==> config.mk <==
export PLATFORM = asap7
export DESIGN_NAME = key_event_classifier_flat
export DESIGN_NICKNAME = d
export VERILOG_FILES = /design/src/rtl/key_event_if.sv /design/src/rtl/key_event_classifier.sv /design/src/flat_wrapper.sv
export SDC_FILE = /design/constraint.sdc
export NUM_CORES = 1
export LEC_CHECK = 0
export ABC_AREA = 0
export BUFFER_PORTS_ARGS = -buffer_cell BUFx2_ASAP7_75t_R
export CAP_MARGIN = 10
export CORE_ASPECT_RATIO = 1.25
export CORE_UTILIZATION = 60
export CORNER = TC
export DETAILED_ROUTE_END_ITERATION = 10
export PLACE_DENSITY = 0.85
export SLEW_MARGIN = 20
export SYNTH_ARGS = -nofsm -noshare
export SYNTH_HDL_FRONTEND = slang
export SYNTH_SLANG_ARGS = --single-unit
==> constraint.sdc <==
# times in ps, capacitances in fF
create_clock -name clk -period 560 [get_ports clk]
set_input_delay 56 -clock clk [delete_from_list [all_inputs] [get_ports clk]]
set_output_delay 56 -clock clk [all_outputs]
set_load 2 [all_outputs]
==> src/rtl/key_event_if.sv <==
// -----------------------------------------------------------------------------
// key_event_if
// Bundle between the debounced key detector and the gesture classifier.
//   press_down, press_up : one-cycle pulses from the debouncer
//   short_click, double_click, long_press, long_release, key_repeat :
//                          one-cycle gesture pulses from the classifier
//   key_held             : level, key currently down
// Modports:
//   master : stimulus side (drives the press pulses, observes the events)
//   slave  : classifier side
// -----------------------------------------------------------------------------
interface key_event_if;
  logic press_down;
  logic press_up;
  logic short_click;
  logic double_click;
  logic long_press;
  logic long_release;
  logic key_held;
  logic key_repeat;

  modport master (
    output press_down, press_up,
    input  short_click, double_click, long_press, long_release, key_held, key_repeat
  );

  modport slave (
    input  press_down, press_up,
    output short_click, double_click, long_press, long_release, key_held, key_repeat
  );
endinterface

==> src/rtl/key_event_classifier.sv <==
// -----------------------------------------------------------------------------
// key_event_classifier
// Turns debounced press/release pulses of one key into gesture events:
// short click, double click, long press, long release, plus a key_held level.
//
// Ports:
//   clk  : system clock
//   rst  : synchronous, active-high reset
//   kif  : key_event_if.slave
//            in : press_down, press_up (one-cycle pulses)
//            out: short_click, double_click, long_press, long_release,
//                 key_repeat (one-cycle pulses), key_held (level)
//
// Parameters:
//   LONG_CNT   : cycles a press must last to become a long press
//   DCLICK_CNT : window after a release in which a second press is a double click
//   REPEAT_CNT : auto-repeat period while long-held (KEY_REPEAT_EN only)
//   CNT_W      : interval counter width
//
// Build option:
//   KEY_REPEAT_EN : when defined, key_repeat pulses every REPEAT_CNT cycles
//                   while long-held; otherwise key_repeat is tied to 0 and
//                   the counter is frozen in LONG_HELD.
// -----------------------------------------------------------------------------
module key_event_classifier #(
  parameter int LONG_CNT   = 50_000_000,
  parameter int DCLICK_CNT = 15_000_000,
  parameter int REPEAT_CNT = 10_000_000,
  parameter int CNT_W      = 26
) (
  input  logic        clk,
  input  logic        rst,
  key_event_if.slave  kif
);

  // Every interval must be reachable by the counter (it compares against N-1).
  if (LONG_CNT < 1 || DCLICK_CNT < 1 || REPEAT_CNT < 1 ||
      longint'(LONG_CNT)   > (longint'(1) << CNT_W) ||
      longint'(DCLICK_CNT) > (longint'(1) << CNT_W) ||
      longint'(REPEAT_CNT) > (longint'(1) << CNT_W)) begin : g_bad_cfg
    $error("key_event_classifier: interval counts do not fit CNT_W");
  end

  typedef enum logic [2:0] {
    S_IDLE,
    S_PRESSED,
    S_WAIT2,
    S_PRESSED2,
    S_LONG_HELD
  } state_e;

  localparam logic [CNT_W-1:0] LONG_LAST   = CNT_W'(LONG_CNT - 1);
  localparam logic [CNT_W-1:0] DCLICK_LAST = CNT_W'(DCLICK_CNT - 1);

  state_e           state_q, state_d;
  logic [CNT_W-1:0] cnt_q, cnt_d, cnt_inc;
  logic             short_click_q, short_click_d;
  logic             double_click_q, double_click_d;
  logic             long_press_q, long_press_d;
  logic             long_release_q, long_release_d;
  logic             key_held_q, key_held_d;

`ifdef KEY_REPEAT_EN
  localparam logic [CNT_W-1:0] REPEAT_LAST = CNT_W'(REPEAT_CNT - 1);
  logic             repeat_q, repeat_d;
`endif

  // Saturating increment: the counter parks at all-ones instead of wrapping.
  assign cnt_inc = (&cnt_q) ? cnt_q : cnt_q + CNT_W'(1);

  always_comb begin
    // NOTE: every signal written here gets a default first, so no path
    // through the case can leave one unassigned and infer a latch.
    state_d        = state_q;
    cnt_d          = cnt_inc;
    short_click_d  = 1'b0;
    double_click_d = 1'b0;
    long_press_d   = 1'b0;
    long_release_d = 1'b0;
`ifdef KEY_REPEAT_EN
    repeat_d       = 1'b0;
`endif

    // Press-type states look at press_up first, the others at press_down,
    // which also resolves both pulses arriving together.
    unique case (state_q)
      S_IDLE: begin
        cnt_d = '0;
        if (kif.press_down) state_d = S_PRESSED;
      end
      S_PRESSED: begin
        if (kif.press_up) begin
          state_d = S_WAIT2;
        end else if (cnt_q == LONG_LAST) begin
          state_d      = S_LONG_HELD;
          long_press_d = 1'b1;
        end
      end
      S_WAIT2: begin
        if (kif.press_down) begin
          state_d = S_PRESSED2;
        end else if (cnt_q == DCLICK_LAST) begin
          state_d       = S_IDLE;
          short_click_d = 1'b1;
        end
      end
      S_PRESSED2: begin
        if (kif.press_up) begin
          state_d        = S_IDLE;
          double_click_d = 1'b1;
        end else if (cnt_q == LONG_LAST) begin
          // The pending first click is dropped in favour of the long press.
          state_d      = S_LONG_HELD;
          long_press_d = 1'b1;
        end
      end
      S_LONG_HELD: begin
        if (kif.press_up) begin
          state_d        = S_IDLE;
          long_release_d = 1'b1;
        end else begin
`ifdef KEY_REPEAT_EN
          if (cnt_q == REPEAT_LAST) begin
            cnt_d    = '0;
            repeat_d = 1'b1;
          end
`else
          cnt_d = cnt_q;
`endif
        end
      end
      default: begin
        state_d = S_IDLE;
      end
    endcase

    if (state_d != state_q) cnt_d = '0;

    key_held_d = (state_d == S_PRESSED) || (state_d == S_PRESSED2) ||
                 (state_d == S_LONG_HELD);
  end

  // NOTE: the reset is synchronous (sampled only on the clock edge) and all
  // state updates use non-blocking assignments so every flop sees the
  // pre-edge values of its neighbours.
  always_ff @(posedge clk) begin
    if (rst) begin
      state_q        <= S_IDLE;
      cnt_q          <= '0;
      short_click_q  <= 1'b0;
      double_click_q <= 1'b0;
      long_press_q   <= 1'b0;
      long_release_q <= 1'b0;
      key_held_q     <= 1'b0;
`ifdef KEY_REPEAT_EN
      repeat_q       <= 1'b0;
`endif
    end else begin
      state_q        <= state_d;
      cnt_q          <= cnt_d;
      short_click_q  <= short_click_d;
      double_click_q <= double_click_d;
      long_press_q   <= long_press_d;
      long_release_q <= long_release_d;
      key_held_q     <= key_held_d;
`ifdef KEY_REPEAT_EN
      repeat_q       <= repeat_d;
`endif
    end
  end

  assign kif.short_click  = short_click_q;
  assign kif.double_click = double_click_q;
  assign kif.long_press   = long_press_q;
  assign kif.long_release = long_release_q;
  assign kif.key_held     = key_held_q;
`ifdef KEY_REPEAT_EN
  assign kif.key_repeat   = repeat_q;
`else
  assign kif.key_repeat   = 1'b0;
`endif

endmodule

==> src/flat_wrapper.sv <==
// flat-port wrapper written by rule: the top's interface ports become plain ports
module key_event_classifier_flat 
#(
  parameter int LONG_CNT   = 50_000_000,
  parameter int DCLICK_CNT = 15_000_000,
  parameter int REPEAT_CNT = 10_000_000,
  parameter int CNT_W      = 26
)
  (clk, rst, kif_press_down, kif_press_up, kif_short_click, kif_double_click, kif_long_press, kif_long_release, kif_key_held, kif_key_repeat);
  key_event_if kif_i ();
  input  logic clk;
  input  logic rst;
  input wire logic [$bits(kif_i.press_down)-1:0] kif_press_down;
  input wire logic [$bits(kif_i.press_up)-1:0] kif_press_up;
  output wire logic [$bits(kif_i.short_click)-1:0] kif_short_click;
  output wire logic [$bits(kif_i.double_click)-1:0] kif_double_click;
  output wire logic [$bits(kif_i.long_press)-1:0] kif_long_press;
  output wire logic [$bits(kif_i.long_release)-1:0] kif_long_release;
  output wire logic [$bits(kif_i.key_held)-1:0] kif_key_held;
  output wire logic [$bits(kif_i.key_repeat)-1:0] kif_key_repeat;
  assign kif_i.press_down = kif_press_down;
  assign kif_i.press_up = kif_press_up;
  assign kif_short_click = kif_i.short_click;
  assign kif_double_click = kif_i.double_click;
  assign kif_long_press = kif_i.long_press;
  assign kif_long_release = kif_i.long_release;
  assign kif_key_held = kif_i.key_held;
  assign kif_key_repeat = kif_i.key_repeat;
  key_event_classifier #(.LONG_CNT(LONG_CNT), .DCLICK_CNT(DCLICK_CNT), .REPEAT_CNT(REPEAT_CNT), .CNT_W(CNT_W)) u_core (.clk(clk), .rst(rst), .kif(kif_i));
endmodule
======== Word-level counts from Yosys, hierarchy flattened ========
Index checks and enable logic that the tools add are counted.
storage, ports and cells
  flip-flop bits (word level) ............. 34
  bits of input ports ..................... 4
  output and inout bits ................... 6
  logic and storage cells ................. 47
operators by class
  add/subtract/negate cells ............... 1
  equality and inequality tests ........... 11
  multiplexer cells ....................... 14
  bitwise gates (word level) .............. 4
  reductions and logical operators ........ 10
operators with widths
  cell                                                                count
  26-bit 2-to-1 mux                                                   2
  26-bit one-hot mux with 2 select lines                              1
  26-bit by 1-bit adder with 26-bit output (second input constant)    1
  26-bit by 24-bit == test with 1-bit output (second input constant)  1
  26-bit == test (second input constant)                              1
  26-bit AND reduction                                                1
  3-bit 2-to-1 mux                                                    7
  3-bit one-hot mux with 5 select lines                               1
  3-bit by 2-bit == test with 1-bit output (second input constant)    3
  2-bit OR reduction                                                  4
  3-bit by 1-bit == test with 1-bit output (second input constant)    2
  3-bit == test (second input constant)                               2
  3-bit OR reduction                                                  2
  1-bit NOT                                                           4
  3-bit logical NOT                                                   1
  1-bit 2-to-1 mux                                                    3
  3-bit != test                                                       1
  1-bit logical OR                                                    2
  2-bit != test (second input constant)                               1

======== Logic depth before layout (Yosys ltp) ========
Gate-level depths: netlist of run 1.
  word-level depth ........................ 7
  depth in mapped cells ................... 9
  depth with buffers taken out ............ 6

======== Least setup slack after synthesis of run 1 ========
No wires, ideal clock.
  kind .................................... register to register
  start ................................... register u_core.cnt_q[9]
  end ..................................... register u_core.cnt_q[11]
  library setup time ...................... 20.1 ps
  data arrival time ....................... 315.8 ps
  data required time ...................... 539.9 ps
  slack ................................... 224.0 ps
  cell stages (with the launch flop) ...... 9
  buffers on the path ..................... 2
  period minus slack after synthesis ...... 336.0 ps
  cells stage by stage .................... DFFHQNx1 > OR3x1 > OR5x1 > OR3x1 > BUFx4f > OAI21x1 > BUFx6f > AO21x1 > AND3x2
between the ends
  word-level cells in the longest chain between the ends .. 6
  elaborated cells on any way between the ends .. 15
  those cells by class .................... 1 x add/sub; 3 x eq/ne; 9 x mux; 2 x reduce/logical
RTL lines
  element                                                                                           RTL line                     source
  from (decl)                                                                                       key_event_classifier.sv:56   logic [CNT_W-1:0] cnt_q, cnt_d, cnt_inc;
  from (signal assigned)                                                                            key_event_classifier.sv:160  cnt_q <= cnt_d;
  parallel branches: the longest is 6 deep, another holds 26-bit by 1-bit adder with 26-bit output  -
Several ways; the timed one is not identified. The select of a mux whose other input is x is not followed.
A chain may end at the register's enable or synchronous reset.

======== Worst setup path in the final report of run 1 ========
  start ................................... register u_core.cnt_q[7]
  end ..................................... register u_core.cnt_q[21]
Same word-level chain as after synthesis.

==> flow_metrics.tcl, run 1 <==
set metrics [dict create \
    cp-endpoint "u_core.cnt_q[21]$_SDFFE_PP0P_" \
    layout_commonest_cell "DFFHQNx1" \
    cts.clk_slew.worst_paths_ps 33 \
    cts_tree "done" \
    io_pins 10 \
    placed_cells 298 \
    synth_nets 254 \
    drv_cap 0 \
    postCtsHoldBufs 0 \
    critical_path.max_fanout 22 \
    ys.flop_type "DFFHQNx1" \
    die_area_um2 83.9 \
    syn_inst 250 \
    place_congestion 0.523 \
    crit_family "simple AND/OR/NAND/NOR gates" \
    cts-buffers-inserted 5 \
    area_growth_pct 2.71 \
    async_reset_ff_share_pct 0 \
    finalHoldViolations 0 \
    antennaDiodeCount 0 \
    postCtsSetupRepairBufs 0 \
    peakVddDrop_v 0.000978 \
    grt_pass1_vias 2039 \
    endpoint_kind "flip-flop" \
    path_cells "OR3x1 -> OR5x1 -> OR3x1 -> OAI21x1 -> OA21x2 -> OA21x2" \
    synth_area_leaders "DFFHQNx1 32%, OA21x2 6.0%, OR4x1 5.3%" \
    hold_class "in -> reg" \
    clkLatencyLatePin_ps 52 \
    ys_seq_elements 34 \
    rows 29 \
    cp_slowest_cell "OAI21x1" \
    powerDensity_nw_per_um2 4040 \
    r2r_start "u_core.cnt_q[7]$_SDFFE_PP0P_" \
    slowest_delay_ps 89 \
    yosysTopAreaCell "DFFHQNx1" \
    first_pass_iters 3 \
    timing.reg2reg.setup_slack_ps 136 \
    cp_num_buf_inv 0 \
    cp-start-kind "flip-flop" \
    drc 0 \
    period_share_pct 75.8 \
    max-slew-margin-rel_pct 39.5 \
    tns_ps 0 \
    fmax_mhz 2360 \
    htree_levels 2 \
    crit_start "u_core.cnt_q[7]$_SDFFE_PP0P_" \
    drive_gt1_share_pct 26.6 \
    r2r-end "u_core.cnt_q[21]$_SDFFE_PP0P_" \
    ys_seq_area_share_pct 32.3 \
    post-route-min-period_ps 424 \
    initial_core_util_pct 62.0 \
    finalWirelength_um 551 \
    core_um2 49.5 \
    fin_cells 306 \
    crit_type "reg -> reg" \
    grt_pass1_wl_um 909 \
    hold_start "rst" \
    cts_num_sinks 34 \
    post_cts_resized 0 \
    required_ps 600 \
    fin_worst_skew_ps 5.72 \
    arrival_ps 464 \
    die_w_um 8.39 \
    drt_iter0_markers 58 \
    grt_usage_pct 8.52 \
    grt_overflow 0 \
    cp.depth 6 \
    num_vias 2229 \
    rsz0062_at_grt "false" \
    status "complete, no violations" \
    fin_nets 251 \
    yosys_warnings 1 \
    final_cell_mix "34 x DFFHQNx1, 31 x INVx1, 18 x OR3x1, 18 x OA21x2, 16 x OR4x1" \
    die_h_um 9.99 \
    grt_max_degree 23 \
    worst_pin_slew_ps 194 \
    wl_per_cell_um 1.80 \
    port_buffers 8 \
    slew_viol_final 0 \
    yosys.cell_types.count 38 \
    setup_viol 0 \
    ant_nets 0 \
    cts_buffer_depth 2 \
    synth_top_area_share_pct 32.3 \
    syn-cell-area_um2 30.7 \
    vias_per_cell 7.28 \
    root_buffer "BUFx2" \
    avgSynthCellArea_um2 0.123 \
    leakage_nw 26.8 \
    dp_hpwl_um 403 \
    reg2regPathDepth 6 \
]
worst min path at each step:
stage | cells after the start | endpoint
global route | 2 | u_core.state_q[2]$_SDFF_PP0_
CTS | 2 | u_core.state_q[2]$_SDFF_PP0_
finish | 2 | u_core.state_q[2]$_SDFF_PP0_
floorplan | 1 | u_core.state_q[2]$_SDFF_PP0_
global placement | 1 | u_core.cnt_q[25]$_SDFFE_PP0P_
detailed placement | 1 | u_core.cnt_q[25]$_SDFFE_PP0P_
cell usage after synthesis, types with 2 or more instances:
cell type  count
AOI221x1       2
BUFx3          4
AOI21x1        8
OAI21x1       13
BUFx6f         3
AOI211x1       4
AND3x1         7
AND2x2         4
BUFx2          4
OR4x2          3
OR5x1          6
OA21x2        18
AND5x1         3
NAND2x1       12
INVx1         31
BUFx4f         5
OR4x1         16
OA211x2        5
AND3x2         5
DFFHQNx1      34
NOR2x1         6
OR2x2          8
OR3x1         18
AND4x1         3
AO21x1        15
area by class of cell:
cell class / count / area (um^2)
sequential: 34 / 9.91
inverter: 31 / 1.36
clock inverter: 1 / 0.0729
multi-input combinational: 166 / 17.3
timing repair buffer: 8 / 0.583
clock buffer: 7 / 0.510
tap: 58 / 1.69
tie: 1 / 0.0437
fill: 284 / 18.0
sequential cells by signal (all words and copies together), names as in the netlist:
signal,cells
u_core.state_q,3
u_core.kif.long_press,1
u_core.kif.long_release,1
u_core.kif.double_click,1
u_core.cnt_q,26
u_core.kif.short_click,1
u_core.kif.key_held,1
layer usage:
layer | GRT usage (%) | wire length [um] | vias to the layer above
M1 | - | - | 887
M2 | 18.0 | 203 | 1226
M3 | 18.7 | 298 | 102
M4 | 2.44 | 40 | 14
M5 | 1.90 | 8 | 0
M6 | 0 | 0 | 0
M7 | 0 | 0 | -
report_power, final:
part | switching [mW] | internal [mW]
registers | 0.00115 | 0.0721
logic | 0.0106 | 0.00642
clock network | 0.0237 | 0.0133
cell families (layout without fill, tap and decap cells):
group	Yosys count	after routing	synth area share, %
other	1	1	0.143
AOI/OAI and AO/OA	68	68	25.2
xor gates and xnor gates	1	1	0.523
DFF	34	34	32.3
and+or+nand+nor	97	97	30.8
buffers and inverters	49	47	11.0
per-stage QoR:
stage / power [mW] / instance area (um^2) / hold WS, ps / utilization, % / setup slack (ps)
floorplan: 0.0931 / 30.7 / 53.7 / - / 224
global placement: 0.0932 / 30.9 / 66.7 / 62.5 / 147
detailed placement: 0.0934 / 30.9 / 66.7 / 62.5 / 143
CTS: 0.128 / 31.5 / 19.1 / 63.7 / 143
global route: 0.131 / 31.5 / 17.2 / 63.7 / 125
finish: 0.127 / 31.5 / 20.3 / 63.7 / 136
(Power assumes the default switching activity.)
==> run 2, diff against run 1 <==
- ABC_AREA: 0 -> 1
- CORE_UTILIZATION: 60 -> 57
- PLACE_DENSITY: 0.85 -> 0.84
- clock period: 560 -> 389 ps (I/O delays scaled with it)
==> run 2 against run 1 <==
Utilization down 2.6 points. Clock skew fell by 1.3 ps. Synthesized area up 37%. Hold slack got worse by 15 ps. First-iteration DRC count decreased by 17%. Final cell count rose by 51%. Sequential share of layout area down 8.9 points. Critical path depth increased by 4.
==> flow_metrics.tcl, run 2 <==
set metrics [dict create \
    post-route-min-period_ps 348 \
    reg_top3 "u_core.cnt_q (26), u_core.state_q (3)" \
    setup_slack_ps 41.4 \
    syn-cell-area_um2 41.9 \
    required_ps 427 \
    slew_viol_final 0 \
    grt_pass1_wl_um 1210 \
    synth_area_leaders "DFFHQNx1 24%, NAND2x1 19%, NOR2x1 12%" \
    report.power.total_mw 0.177 \
    fin_worst_skew_ps 4.40 \
    max-slew-margin-rel_pct 68.0 \
    worst_pin_slew_ps 102 \
    fmax_mhz 2880 \
    postLayoutCellArea_um2 43.9 \
    die_h_um 11.6 \
    synth_top_area_share_pct 23.7 \
    cts_tree "done" \
    ys.flop_type "DFFHQNx1" \
    crit_type "reg -> reg" \
    grt_max_degree 27 \
    async_reset_ff_share_pct 0 \
    ys_seq_area_share_pct 23.7 \
    use_m4_pct 2.23 \
    clkLatencyLatePin_ps 51 \
    final_util_pct 61.1 \
    cp_slowest_cell "DFFHQNx1" \
    synth_nets 392 \
    cp-start-kind "flip-flop" \
    cts_num_sinks 34 \
    slowest_delay_ps 90 \
    rsz0062_at_grt "false" \
    use_m3_pct 19.0 \
    area_growth_pct 4.95 \
    yosys_warnings 1 \
    drv_cap 0 \
    fin_hold_ws_ps 5.48 \
    core_um2 72.0 \
    layout_commonest_cell "NAND2x1" \
    leakage_nw 36.4 \
    final_cell_mix "90 x NAND2x1, 59 x INVx1, 56 x NOR2x1, 34 x AOI21x1, 34 x DFFHQNx1" \
    place_area_um2 43.3 \
    endpoint_kind "flip-flop" \
    hold_class "in -> reg" \
    path_cells "NOR2x1 -> AND2x2 -> NAND3x1 -> OAI21x1 -> NAND2x1 -> NOR3x1 -> NOR2x1 -> INVx2 -> BUFx6f -> AOI21x1" \
    status "complete, no violations" \
    cts.clk_slew.worst_paths_ps 30 \
    netlist_top_cells_count "90 x NAND2x1, 59 x INVx1, 56 x NOR2x1, 34 x AOI21x1, 34 x DFFHQNx1" \
    grt.busiest_layer "M3" \
    tns_ps 0 \
    finalWirelength_um 704 \
    largest_register_ffs 26 \
    ys_seq_elements 34 \
    yosysMostFrequentCell "NAND2x1" \
    peakVddDrop_v 0.00107 \
    grt_pass1_vias 2797 \
    place_ws_ps 50.9 \
    die_area_um2 112 \
    grt_overflow 0 \
    use_m2_pct 17.6 \
    cts-buffers-inserted 5 \
    htree_levels 2 \
    dp_hpwl_um 545 \
    arrival_ps 385 \
    fin_nets 396 \
    grt_usage_pct 8.34 \
    num_vias 2824 \
    placed_cells 454 \
    fin_cells 462 \
    yosys.cell_types.count 26 \
    drt_iter0_markers 48 \
    timing.reg2reg.setup_slack_ps 41 \
    avgSynthCellArea_um2 0.108 \
    powerDensity_nw_per_um2 4020 \
    vias_per_cell 6.11 \
    path_common_cell "NOR2x1" \
    drc 0 \
    wl_per_cell_um 1.52 \
    die_w_um 9.66 \
    place_congestion 0.551 \
    yosysTopAreaCell "DFFHQNx1" \
    first_pass_iters 3 \
    cts_buffer_depth 2 \
    ant_nets 0 \
    critical_path.max_fanout 24 \
    syn_inst 388 \
    drive_gt1_share_pct 15.1 \
    largest-register "u_core.cnt_q" \
    port_buffers 8 \
    antennaDiodeCount 0 \
    rows 35 \
    period_share_pct 89.4 \
    root_buffer "BUFx2" \
    initial_core_util_pct 58.2 \
    finalHoldViolations 0 \
    setup_viol 0 \
    io_pins 10 \
]
[run 2: area by class of cell]
class	count	area, um^2
Fill cell	386	28.0
Multi-Input combinational cell	273	27.3
Inverter	61	2.70
Timing Repair Buffer	16	1.39
Tap cell	70	2.04
Clock buffer	7	0.510
Tie cell	1	0.0437
Sequential cell	34	9.91
[run 2: routing by layer]
layer / part of all wire (%) / wire, um / vias to the layer above
M7: 0 / 0 / -
M6: 0 / 0 / 0
M1: - / - / 1200
M2: 36 / 252 / 1486
M5: 0.71 / 5 / 0
M3: 55 / 388 / 133
M4: 8.1 / 57 / 5
[run 2: cell families after synthesis]
group | after synthesis | share of synthesized area, %
buffers and inverters | 80 | 10.9
XOR/XNOR | 4 | 1.53
AO/OA/AOI/OAI | 59 | 15.6
other | 1 | 0.104
flip-flops | 34 | 23.7
AND/OR/NAND/NOR | 210 | 48.1
[run 2: path summary, 6_finish.rpt]
check | startpoint | to | cells after the start
min reg2reg | u_core.state_q[2]$_SDFF_PP0_ | u_core.kif.double_click$_SDFF_PP0_ | 1
max | u_core.cnt_q[12]$_SDFFE_PP0P_ | u_core.cnt_q[3]$_SDFFE_PP0P_ | 10
min | kif_press_up | u_core.kif.long_release$_SDFF_PP0_ | 2
max reg2reg | u_core.cnt_q[12]$_SDFFE_PP0P_ | u_core.cnt_q[3]$_SDFFE_PP0P_ | 10
[run 2: power breakdown]
group | internal (mW) | switching [mW] | leakage (nW)
clock | 0.0182 | 0.0331 | 0.477
combinational | 0.00668 | 0.0141 | 28.5
sequential | 0.104 | 0.000857 | 7.45
total | 0.128 | 0.0481 | 36.4
[run 2: repair_timing]
item	4_1_cts	5_1_grt
resized for setup	0	0
hold endpoints to repair	1	0
hold buffers	1	0
setup buffers	0	0
[run 2: worst max-delay path: cells and delay by family (launching register included)]
family | cells | cell delay [ps]
buffers and inverters | 2 | 41
AOI/OAI and AO/OA | 2 | 41
DFF | 1 | 90
and+or+nand+nor | 6 | 147
==> run 3, diff against run 2 <==
- ABC_AREA: 1 -> unset
- CORE_MARGIN: unset -> 1
- CORE_UTILIZATION: 57 -> 55
- PLACE_DENSITY: 0.84 -> 0.82
==> run 3 against run 2 <==
Register-to-register slack got worse by 12 ps. First-iteration DRC count increased by 60%. Routed wire length down 22%. Critical path depth fell by 3. Final cell count fell by 31%. Maximum frequency shrank 3.5%. Largest power group unchanged. Highest routed layer unchanged.
==> flow_metrics.tcl, run 3 (synthesis results as in run 1) <==
set metrics [dict create \
    status "complete, no violations" \
    postCtsSetupRepairBufs 0 \
    crit_family "simple AND/OR/NAND/NOR gates" \
    dp_hpwl_um 407 \
    die_h_um 10.3 \
    slew_viol_final 0 \
    drive_gt1_share_pct 29.5 \
    grt_usage_pct 7.68 \
    place_area_um2 31.8 \
    setup_viol 0 \
    grt_pass1_wl_um 912 \
    port_buffers 8 \
    required_ps 442 \
    reg_top3 "u_core.cnt_q (26), u_core.state_q (3)" \
    first_pass_iters 3 \
    ant_nets 0 \
    io_pins 10 \
    grt_max_degree 21 \
    setup_slack_ps 28.9 \
    cts_tree "done" \
    vias_per_cell 6.99 \
    timing.reg2reg.setup_slack_ps 29 \
    area_growth_pct 8.27 \
    cp_num_buf_inv 1 \
    grt_overflow 0 \
    leakage_nw 30.1 \
    drt_iter0_markers 77 \
    rows 30 \
    cts-buffers-inserted 5 \
    num_vias 2222 \
    layout_commonest_cell "DFFHQNx1" \
    cp-start-kind "flip-flop" \
    worstHoldPathCells 2 \
    largest_register_ffs 26 \
    largest-register "u_core.cnt_q" \
    postLayoutCellArea_um2 33.2 \
    finalWirelength_um 549 \
    place_ws_ps 41.5 \
    fmax_mhz 2780 \
    rsz0062_at_grt "false" \
    r2r_start "u_core.cnt_q[1]$_SDFFE_PP0P_" \
    cts_buffer_depth 2 \
    peakVddDrop_v 0.00206 \
    whs_endpoint "u_core.kif.double_click$_SDFF_PP0_" \
    placed_cells 309 \
    endpoint_kind "flip-flop" \
    final_cell_mix "34 x DFFHQNx1, 31 x INVx1, 18 x OR3x1, 18 x OA21x2, 16 x OR4x1" \
    finalHoldViolations 0 \
    htree_levels 2 \
    core_um2 53.8 \
    powerDensity_nw_per_um2 7090 \
    critical_path.max_fanout 8 \
    worst_pin_slew_ps 89.8 \
    die_w_um 8.68 \
    initial_core_util_pct 57.0 \
    period_share_pct 92.6 \
    cts.clk_slew.worst_paths_ps 38 \
    post_cts_resized 0 \
    hold_class "in -> reg" \
    clkLatencyLatePin_ps 54 \
    die_area_um2 89.8 \
    root_buffer "BUFx2" \
    reg2regPathDepth 7 \
    post-route-min-period_ps 360 \
    hold_start "kif_press_up" \
    report.power.total_mw 0.235 \
    fin_worst_skew_ps 5.43 \
    drc 0 \
    place_congestion 0.502 \
    wl_per_cell_um 1.73 \
    fin_nets 261 \
    grt_pass1_vias 2117 \
    tns_ps 0 \
    cts_num_sinks 34 \
    fin_cells 318 \
    arrival_ps 413 \
    crit_type "reg -> reg" \
    r2r-end "u_core.cnt_q[17]$_SDFFE_PP0P_" \
    antennaDiodeCount 0 \
    slowest_delay_ps 71 \
    cp.depth 7 \
    max-slew-margin-rel_pct 71.9 \
    path_cells "OR3x1 -> OR4x2 -> OR5x2 -> AOI22x1 -> AOI221x1 -> BUFx3 -> OA21x2" \
    cp_slowest_cell "DFFHQNx1" \
    drv_cap 0 \
]
-- run 3: layer usage --
layer  up-vias  routed length, um  GRT usage (%)  share of wire (%)
M7           -                  0              0                  0
M6           0                  0              0                  0
M5           0                 12           2.10                2.2
M4          13                 41           1.86                7.5
M3          96                286           16.2                 52
M2        1206                209           17.0                 38
M1         907                  -              -                  -
-- run 3: worst max path at each step --
stage	start	end	slack, ps
6_report	u_core.cnt_q[1]$_SDFFE_PP0P_	u_core.cnt_q[17]$_SDFFE_PP0P_	29
5_1_grt	u_core.cnt_q[1]$_SDFFE_PP0P_	u_core.cnt_q[17]$_SDFFE_PP0P_	21
4_1_cts	u_core.cnt_q[1]$_SDFFE_PP0P_	u_core.cnt_q[21]$_SDFFE_PP0P_	33
3_5_place_dp	u_core.cnt_q[1]$_SDFFE_PP0P_	u_core.cnt_q[17]$_SDFFE_PP0P_	41
3_3_place_gp	u_core.cnt_q[1]$_SDFFE_PP0P_	u_core.cnt_q[7]$_SDFFE_PP0P_	43
2_1_floorplan	u_core.cnt_q[9]$_SDFFE_PP0P_	u_core.cnt_q[11]$_SDFFE_PP0P_	53
-- run 3: report_power, final --
group          total, mW  internal [mW]  switching (mW)
combinational     0.0257        0.00979          0.0159
clock              0.105         0.0650          0.0398
sequential         0.105          0.104         0.00104
total              0.235          0.178          0.0568
-- run 3: per-stage QoR --
step	hold WS, ps	utilization, %
floorplan	36.6	-
global placement	63.1	59.1
detailed placement	63.0	59.1
CTS	5.71	61.7
global route	4.51	61.7
finish	7.84	61.7
-- run 3: timing repair --
action,4_1_cts,5_1_grt
hold buffers,1,0
hold endpoints to repair,1,0
setup endpoints to repair,0,0
-- run 3: area by class of cell --
| class | instances | area [um^2] |
|---|---|---|
| clock buffer | 7 | 1.24 |
| clock inverter | 1 | 0.0729 |
| fill | 292 | 20.6 |
| inverter | 31 | 1.36 |
| multi-input combinational | 166 | 17.3 |
| sequential | 34 | 9.91 |
| tap | 60 | 1.75 |
| tie | 1 | 0.0437 |
| timing repair buffer | 18 | 1.50 |
